<file path="config.mk">
export PLATFORM = ihp-sg13g2
export DESIGN_NAME = spi_uart_fifo_flat
export DESIGN_NICKNAME = d
export VERILOG_FILES = /design/src/rtl/spi_uart_fifo_if.sv /design/src/rtl/spi_uart_fifo.sv /design/src/flat_wrapper.sv
export SDC_FILE = /design/constraint.sdc
export NUM_CORES = 1
export LEC_CHECK = 0
export BUFFER_PORTS_ARGS = -buffer_cell sg13g2_buf_2
export CORE_AREA = 17 17 161 164
export DETAILED_ROUTE_END_ITERATION = 16
export DIE_AREA = 0 0 178 181
export PLACE_DENSITY = 0.71
export SYNTH_ARGS = -nofsm -noshare
export SYNTH_HDL_FRONTEND = slang
export SYNTH_SLANG_ARGS = --single-unit
</file>
<file path="constraint.sdc">
create_clock -name clk -period 1.6 [get_ports clk]
set_input_delay 0.4 -clock clk [delete_from_list [all_inputs] [get_ports clk]]
set_output_delay 0.4 -clock clk [all_outputs]
set_load 0.03 [all_outputs]
</file>
<file path="src/rtl/spi_uart_fifo_if.sv">
// rtl/spi_uart_fifo_if.sv - SPI-side word input, UART handshake and FIFO status bundle.
interface spi_uart_fifo_if #(
   parameter int DATA_WIDTH = 10,
   parameter int ADDR_W     = 3
);
   logic [DATA_WIDTH-1:0] in_data;
   logic                  in_valid;
   logic [DATA_WIDTH-1:0] tx_data;
   logic                  tx_start;
   logic                  tx_done;
   logic [ADDR_W:0]       count;
   logic                  full;
   logic                  empty;
   logic                  overflow;

   modport master (
      output in_data, in_valid, tx_done,
      input  tx_data, tx_start, count, full, empty, overflow
   );

   modport slave (
      input  in_data, in_valid, tx_done,
      output tx_data, tx_start, count, full, empty, overflow
   );
endinterface

</file>
<file path="src/rtl/spi_uart_fifo.sv">
// rtl/spi_uart_fifo.sv - Resynchronises SPI words into a circular FIFO and feeds the UART one word per start/done handshake.
module spi_uart_fifo #(
   parameter int DATA_WIDTH = 10,
   parameter int DEPTH      = 8,
   parameter int ADDR_W     = 3
) (
   input logic            clk,
   input logic            rst_n,
   spi_uart_fifo_if.slave bus
);
   localparam logic [1:0] ST_IDLE  = 2'd0;
   localparam logic [1:0] ST_START = 2'd1;
   localparam logic [1:0] ST_WAIT  = 2'd2;

   localparam logic [ADDR_W:0]   DEPTH_C = DEPTH[ADDR_W:0];
   localparam logic [ADDR_W:0]   CNT_ONE = {{ADDR_W{1'b0}}, 1'b1};
   localparam logic [ADDR_W-1:0] PTR_ONE = {{(ADDR_W-1){1'b0}}, 1'b1};

   logic                  s1_valid_q, s2_valid_q, s3_valid_q;
   logic [DATA_WIDTH-1:0] s1_data_q, s2_data_q;
   logic [DATA_WIDTH-1:0] mem_q [DEPTH];
   logic [ADDR_W-1:0]     wr_ptr_q, rd_ptr_q;
   logic [ADDR_W:0]       count_q, count_d;
   logic [1:0]            state_q, state_d;
   logic [DATA_WIDTH-1:0] tx_data_q;
   logic                  overflow_q;

   logic full_w, empty_w, wr_req, pop, wr_en, drop;

   assign full_w  = (count_q == DEPTH_C);
   assign empty_w = (count_q == '0);
   assign wr_req  = s2_valid_q & ~s3_valid_q;
   assign pop     = (state_q == ST_IDLE) && !empty_w;
   // A full FIFO still takes the word when the head leaves on the same edge.
   assign wr_en   = wr_req && (!full_w || pop);
   assign drop    = wr_req && full_w && !pop;

   always_comb begin
      count_d = count_q;
      if (wr_en && !pop)
         count_d = count_q + CNT_ONE;
      else if (!wr_en && pop)
         count_d = count_q - CNT_ONE;
   end

   always_comb begin
      state_d = state_q;
      case (state_q)
         ST_IDLE:  if (!empty_w) state_d = ST_START;
         ST_START: state_d = ST_WAIT;
         ST_WAIT:  if (bus.tx_done) state_d = ST_IDLE;
         default:  state_d = ST_IDLE;
      endcase
   end

   always_ff @(posedge clk) begin
      if (wr_en)
         mem_q[wr_ptr_q] <= s2_data_q;
   end

   always_ff @(posedge clk) begin
      if (!rst_n) begin
         s1_valid_q <= 1'b0;
         s2_valid_q <= 1'b0;
         s3_valid_q <= 1'b0;
         s1_data_q  <= '0;
         s2_data_q  <= '0;
         wr_ptr_q   <= '0;
         rd_ptr_q   <= '0;
         count_q    <= '0;
         state_q    <= ST_IDLE;
         tx_data_q  <= '0;
         overflow_q <= 1'b0;
      end else begin
         s1_valid_q <= bus.in_valid;
         s2_valid_q <= s1_valid_q;
         s3_valid_q <= s2_valid_q;
         s1_data_q  <= bus.in_data;
         s2_data_q  <= s1_data_q;
         count_q    <= count_d;
         state_q    <= state_d;
         if (wr_en)
            wr_ptr_q <= wr_ptr_q + PTR_ONE;
         if (pop) begin
            rd_ptr_q  <= rd_ptr_q + PTR_ONE;
            tx_data_q <= mem_q[rd_ptr_q];
         end
         if (drop)
            overflow_q <= 1'b1;
      end
   end

   assign bus.tx_data  = tx_data_q;
   assign bus.tx_start = (state_q == ST_START);
   assign bus.count    = count_q;
   assign bus.full     = full_w;
   assign bus.empty    = empty_w;
   assign bus.overflow = overflow_q;
endmodule

</file>
<file path="src/flat_wrapper.sv">
// flat-port wrapper written by rule: the top's interface ports become plain ports
module spi_uart_fifo_flat 
#(
   parameter int DATA_WIDTH = 10,
   parameter int DEPTH      = 8,
   parameter int ADDR_W     = 3
)
  (clk, rst_n, bus_in_data, bus_in_valid, bus_tx_done, bus_tx_data, bus_tx_start, bus_count, bus_full, bus_empty, bus_overflow);
  spi_uart_fifo_if #(.DATA_WIDTH(DATA_WIDTH), .ADDR_W(ADDR_W)) bus_i ();
  input logic clk;
  input logic rst_n;
  input wire logic [$bits(bus_i.in_data)-1:0] bus_in_data;
  input wire logic [$bits(bus_i.in_valid)-1:0] bus_in_valid;
  input wire logic [$bits(bus_i.tx_done)-1:0] bus_tx_done;
  output wire logic [$bits(bus_i.tx_data)-1:0] bus_tx_data;
  output wire logic [$bits(bus_i.tx_start)-1:0] bus_tx_start;
  output wire logic [$bits(bus_i.count)-1:0] bus_count;
  output wire logic [$bits(bus_i.full)-1:0] bus_full;
  output wire logic [$bits(bus_i.empty)-1:0] bus_empty;
  output wire logic [$bits(bus_i.overflow)-1:0] bus_overflow;
  assign bus_i.in_data = bus_in_data;
  assign bus_i.in_valid = bus_in_valid;
  assign bus_i.tx_done = bus_tx_done;
  assign bus_tx_data = bus_i.tx_data;
  assign bus_tx_start = bus_i.tx_start;
  assign bus_count = bus_i.count;
  assign bus_full = bus_i.full;
  assign bus_empty = bus_i.empty;
  assign bus_overflow = bus_i.overflow;
  spi_uart_fifo #(.DATA_WIDTH(DATA_WIDTH), .DEPTH(DEPTH), .ADDR_W(ADDR_W)) u_core (.clk(clk), .rst_n(rst_n), .bus(bus_i));
endmodule
</file>
Yosys cells after proc, flatten, opt, wreduce, memory -nomap -nowiden:

Memory sizes are Yosys's and may differ from the RTL's. A register that Yosys moved wholly into a read port is not among the register bits.
Cells that the tools add are included.

* output and inout bits: 18
* memories: 1
* RAM bits: 80
* flip-flop bits (word level): 36
* logic and storage cells: 45
* input port bits: 14

Memories
* u_core.mem_q: depth 8, width 10, rd ports 1, clocked after memory_dff 1, wr ports 1, RTL line spi_uart_fifo.sv:21 `logic [DATA_WIDTH-1:0] mem_q [DEPTH];`

* muxes and demuxes: 7
* equality and inequality tests: 5
* add/sub/neg operators: 4
* bitwise gates (word level): 2
* reductions and logical operators: 16

Operators by type and width (number)
* $mux W4: 2
* $add A3 B1 Y3 const B: 2
* $logic_and A1 B1 Y1: 6
* $pmux W2 S3: 1
* $logic_not A1 Y1: 5
* $add A4 B1 Y4 const B: 1
* $eq A4 B4 Y1 const B: 1
* $logic_not A4 Y1: 1
* $mux W2: 2
* $ne A2 B2 Y1 const B: 2
* $sub A4 B1 Y4 const B: 1
* $eq A2 B1 Y1 const B: 1
* $eq A2 B2 Y1 const B: 1
* $logic_not A2 Y1: 1
* $mux W1: 2
* $reduce_and A2 Y1: 1
* $reduce_bool A2 Y1: 1
* $and A1 B1 Y1: 1
* $logic_or A1 B1 Y1: 1
* $not A1 Y1: 1

Longest topological paths before layout:

* depth after elaboration: 9
* depth in mapped cells: 7
* gate-level depth less buffers: 5

Worst setup path before layout:

No wires, ideal clock.

* path kind: flip-flop to flip-flop
* start point: register u_core.count_q[1], in the netlist u_core.bus.count[1]
* end point: memory u_core.mem_q[6][0]
* path buffers: 3
* clock period less this slack: 1301 ps
* data arrival time: 1179 ps
* required time: 1478 ps
* library setup time: 122 ps
* stages on the path, launching flop included: 8
* setup slack: 299 ps
* path through: dfrbpq_1 -> buf_16 -> or3_1 -> o21ai_1 -> buf_8 -> or3_1 -> buf_8 -> mux2_1

* cells in the longest elaborated chain, start to end: 7
* elaborated cells on any way between the ends: 9
* those cells by class: eq/ne (1); mux (2); reduce/logical (6)

RTL lines
* start: declaration: RTL line spi_uart_fifo.sv:23 `logic [ADDR_W:0] count_q, count_d;`
* start signal: assignment: RTL line spi_uart_fifo.sv:80 `count_q <= count_d;`
* $logic_not A4 Y1: RTL line spi_uart_fifo.sv:31 `assign empty_w = (count_q == '0);`
* $logic_not A1 Y1: RTL line spi_uart_fifo.sv:33 `assign pop = (state_q == ST_IDLE) && !empty_w;`
* $logic_and A1 B1 Y1: RTL line spi_uart_fifo.sv:33
* $logic_or A1 B1 Y1 *: RTL line spi_uart_fifo.sv:35 `assign wr_en = wr_req && (!full_w || pop);`
* $logic_and A1 B1 Y1 *: RTL line spi_uart_fifo.sv:35
* $mux W1 *: RTL line spi_uart_fifo.sv:57 `if (wr_en)`
* $mux W1 (not written as such) *: RTL line spi_uart_fifo.sv:58 `mem_q[wr_ptr_q] <= s2_data_q;`
* end: declaration: RTL line spi_uart_fifo.sv:21

Every way passes the cells marked *; elsewhere a longest branch is shown, timed or not.

Final worst setup path:

* start point: register u_core.count_q[0], in the netlist u_core.bus.count[0]
* end point: output bus_full

* cells in the longest elaborated chain, start to end: 1

RTL lines
* $eq A4 B4 Y1: RTL line spi_uart_fifo.sv:30 `assign full_w = (count_q == DEPTH_C);`
* end: declaration: RTL line flat_wrapper.sv:18 `output wire logic [$bits(bus_i.full)-1:0] bus_full;`

Every way passes these cells.

==> run summary <==
The run finished, with violations left. The checks that failed: fanout limit. The count of port buffers added during placement came out at 31.

The final weighted congestion of routability-driven global placement is 0.485. For the total count of hold-check failures in the final report, the log shows 0. TritonCTS built the clock tree.

The synthesized netlist occupies a cell area of 0.0102 mm². The cell sitting at the root of the clock tree is a buf_8. For the detailed-routing wirelength on Metal2, the log shows 8620 µm.

Counting stages on the worst path, the most repeated cell is buf_2. Yosys instantiated no cell more often than dfrbpq_1. After layout, the worst path uses 93.6% of the clock period. Kind of start point of the critical path: a flip-flop.

For flop-to-flop paths, the worst setup slack is 0.18 ns. The repair_antennas step left the layout with diodes totalling 0. Setup repair after global routing left no endpoint under its margin. Start point of the worst min-delay path: bus_in_data[8]. In the final design database the tool counted 628 nets. The floorplan has 38 rows. The die footprint was 0.0322 mm²; the total half-perimeter wirelength after legalization and detailed placement was 11200 µm. The remaining antenna violation count after routing is 0. STA classifies the critical path endpoint as an output port. The tools report the number of antenna violations at the first check in global routing as 0.

For the worst setup path, the data required time is 1.20 ns. The worst hold path passes through 2 cells. The share of Yosys cell area claimed by the top area cell type is 60.4%. The final wirelength came out at 15700 µm. The tools report the distinct cell type count after synthesis as 34. The combinational family with the most area after synthesis was multiplexers. After routing, the total negative slack on setup checks comes to 0 ns. The run gives 3 as the largest buffer count on any clock path. For this block, the initial DRC count from the detailed router was 249.

In this run the static leakage power is 589 nW. The run gives 0 as the count of pins over their slew limit. The most used flip-flop cell after synthesis is dfrbpq_1. The startpoint identified for the worst register-to-register timing path is u_core.bus.count[0]. Summing the areas of all compound-gate instances in the mapped netlist gives 4.10% of the synthesized area. Clock tree synthesis found a total of 126 sinks.

After detailed placement, the total cell area comes to 0.0113 mm². The initial utilization of the core area, before any placement, comes to 49.6%. The final-layout worst hold slack is 0.182 ns. The max-slew headroom at the worst pin is 87.0%, and the per-cell via count in the routed design is 5.54. Area fraction in and, or, nand and nor cells after synthesis: 7.97%. The first global-routing pass estimated 24700 µm of wire.

The later pin in the worst-skew pair is clocked with a latency of 0.37 ns. The floorplan die height works out to 181 µm. Summed over all nets, wire length on Metal4 after detailed routing comes to 333 µm. The logs give 1 for the number of max-fanout violations in the final report and 614 for the count of non-filler cells in the finished layout. The run gives 562 as the cell count after placement. The logs give 0.0125 ns for the maximum clock skew at final layout and 60.4% for the part of the Yosys area used for sequential elements.

The tools report the number of placed I/O pins as 32. Slew at the pin closest to its max-slew limit: 0.326 ns. The leading area contributor after synthesis was dfrbpq_1. The count of state elements after synthesis was 126. Across the run, the number of max-cap violations was 0. The run gives 6.86% as the overall global routing resource usage.

The largest delay contributor family on the critical path was simple AND/OR/NAND/NOR gates. The number of warnings printed during yosys synthesis was 1. Of the cells placed in the final design, the portion with a size suffix greater than 1 is 16.4%. On the critical path, the stage with the largest delay is an instance of dfrbpq_1. The endpoint identified for the worst register-to-register timing path is u_core.mem_q[4][2]. The total power density per cell area works out to 770 mW/mm². For the pre-CTS worst setup slack, the log shows 0.162 ns. Average routed wire per standard cell: 25.6 µm. The path with the worst hold slack has its endpoint at u_core.s1_data_q[8]. By area the synthesized netlist is led by dfrbpq_1, mux2_1, mux4_1. After global routing the overflow that remains totals 0. The flow inserted 0 tap cells. The mean cell area of the mapped netlist works out to 25.2 µm². The logs give 668 MHz for the peak clock frequency supported by timing and 3401 for the number of vias after detailed routing. Compared with the post-synthesis result, the final layout area differs by 25.1%. Counting cells, the worst reg-to-reg path comes to 6.

STA puts the critical path data arrival time at 1.10 ns. Setup violations remaining at the end of the flow were counted as 0. After Yosys synthesis, XOR and XNOR cells account for 0.710% of the synthesized area. The run gives 0.0206 mm² as the area of the core region. The pre-antenna-repair detailed-routing pass consisted of 4 iterations.

In this run the worst path has a maximum fanout of 8. The number of buffers and inverters on the critical path came out at 2. The routed design uses 6790 µm of Metal3 wire.

The largest net degree at the start of global routing was 17. By count the netlist is led by dfrbpq_1, mux2_1, and2_1. The number of buffers created by CTS is 49.

The final period demand of the worst path came out at 1.50 ns. The critical path start-end classification was reg -> out. The signal on the critical path passes through buf_2 > nor3_2 > and2_2 > buf_2. The via count of the first global-routing pass is 3718, and the number of remaining DRC errors is 0.

The total non-filler cell area in the finished layout was 0.0128 mm². The tools report the post-synthesis instance total as 405. The biggest cell delay along the critical path is 0.20 ns, and the die outline width is 178 µm. Across the VDD grid, the largest voltage drop is 4.81 mV.

In the post-route analysis, the smallest setup slack over all paths is 0.103 ns. Of the post-synthesis cell area, the part taken by muxes is 21.8%. The CTS clock-pin slew for the worst setup and hold paths is 0.02 ns. The worst min-delay path category was in -> reg.

The number of levels in the clock H-tree is 5.
kinds of logic after synthesis:
| kind of cell | Yosys count |
|---|---|
| AO/OA/AOI/OAI | 45 |
| multiplexers | 101 |
| AND/OR/NAND/NOR | 82 |
| buffers and inverters | 45 |
| other | 1 |
| XOR/XNOR | 5 |
| flip-flops | 126 |
stage by stage:
stage	power (W)	util (%)
floorplan	0.00553	-
detailed placement	0.00575	54.6
CTS	0.00989	61.9
global placement	0.00573	54.6
finish	0.00985	62.1
global route	0.0102	62.1
worst register-to-register path: stages (launching register included):
cell and delay (ns):
dfrbpq_1 0.20, or3_1 0.19, o21ai_1 0.15, buf_1 0.22, or4_2 0.25, buf_2 0.13
mux2_1 0.15
final cells by class:
cell class                      instances  area [µm²]
Sequential cell                       126        6170
Fill cell                             944        7820
Inverter                                5        29.0
Timing Repair Buffer                   73         615
Multi-Input combinational cell        233        3550
Tie cell                              126         914
Clock inverter                          2        10.9
Clock buffer                           49        1500
registers in the layout (all words and copies together) (netlist names):
signal / count
u_core.bus.count: 4
u_core.bus.overflow: 1
u_core.bus.tx_data: 10
u_core.mem_q: 80
u_core.rd_ptr_q: 3
u_core.s1_data_q: 10
u_core.s1_valid_q: 1
u_core.s2_data_q: 10
u_core.s2_valid_q: 1
u_core.s3_valid_q: 1
u_core.state_q: 2
u_core.wr_ptr_q: 3
placed cells by master (no fill, tap or decap), types with 11 or more instances in the layout:
master and n:
a21oi_1 18, and2_1 25, buf_1 32, buf_16 16, buf_2 39, buf_8 33
dfrbpq_1 126, mux2_1 81, mux4_1 20, nand2b_1 11, nor2_1 12, o21ai_1 24
tiehi 126
where the power goes:
| part | internal (W) | switching, W | total (W) |
|---|---|---|---|
| Sequential | 0.00453 | 0.0000919 | 0.00463 |
| Combinational | 0.000568 | 0.000543 | 0.00111 |
| Clock | 0.00296 | 0.00116 | 0.00412 |
per-layer routing:
| metal | vias up | GRT usage [%] | part of all wire, % |
|---|---|---|---|
| Metal2 | 1490 | 16.8 | 55 |
| Metal3 | 64 | 11.1 | 43 |
| Metal5 | - | 0 | 0 |
| Metal1 | 1847 | - | - |
| Metal4 | 0 | 0 | 2.1 |
how the worst max path moves through the flow:
stage                         from               endpoint  slack, ns  cells past startpoint
6_report       u_core.bus.count[0]               bus_full       0.10                      4
5_1_grt        u_core.bus.count[0]               bus_full       0.01                      4
4_1_cts        u_core.bus.count[0]               bus_full      0.001                      4
3_5_place_dp   u_core.bus.count[0]  u_core.bus.tx_data[9]       0.16                      7
3_3_place_gp   u_core.bus.count[0]  u_core.bus.tx_data[9]       0.19                      7
2_1_floorplan  u_core.bus.count[1]     u_core.mem_q[6][0]       0.30                      7
timing repair:
action	4_1_cts	5_1_grt
resized for setup	1	5
setup buffers	0	1
hold buffers	0	0
pin swaps	0	1
endpoints found under the setup margin	2	2
Power figures use the tool's default switching activity.
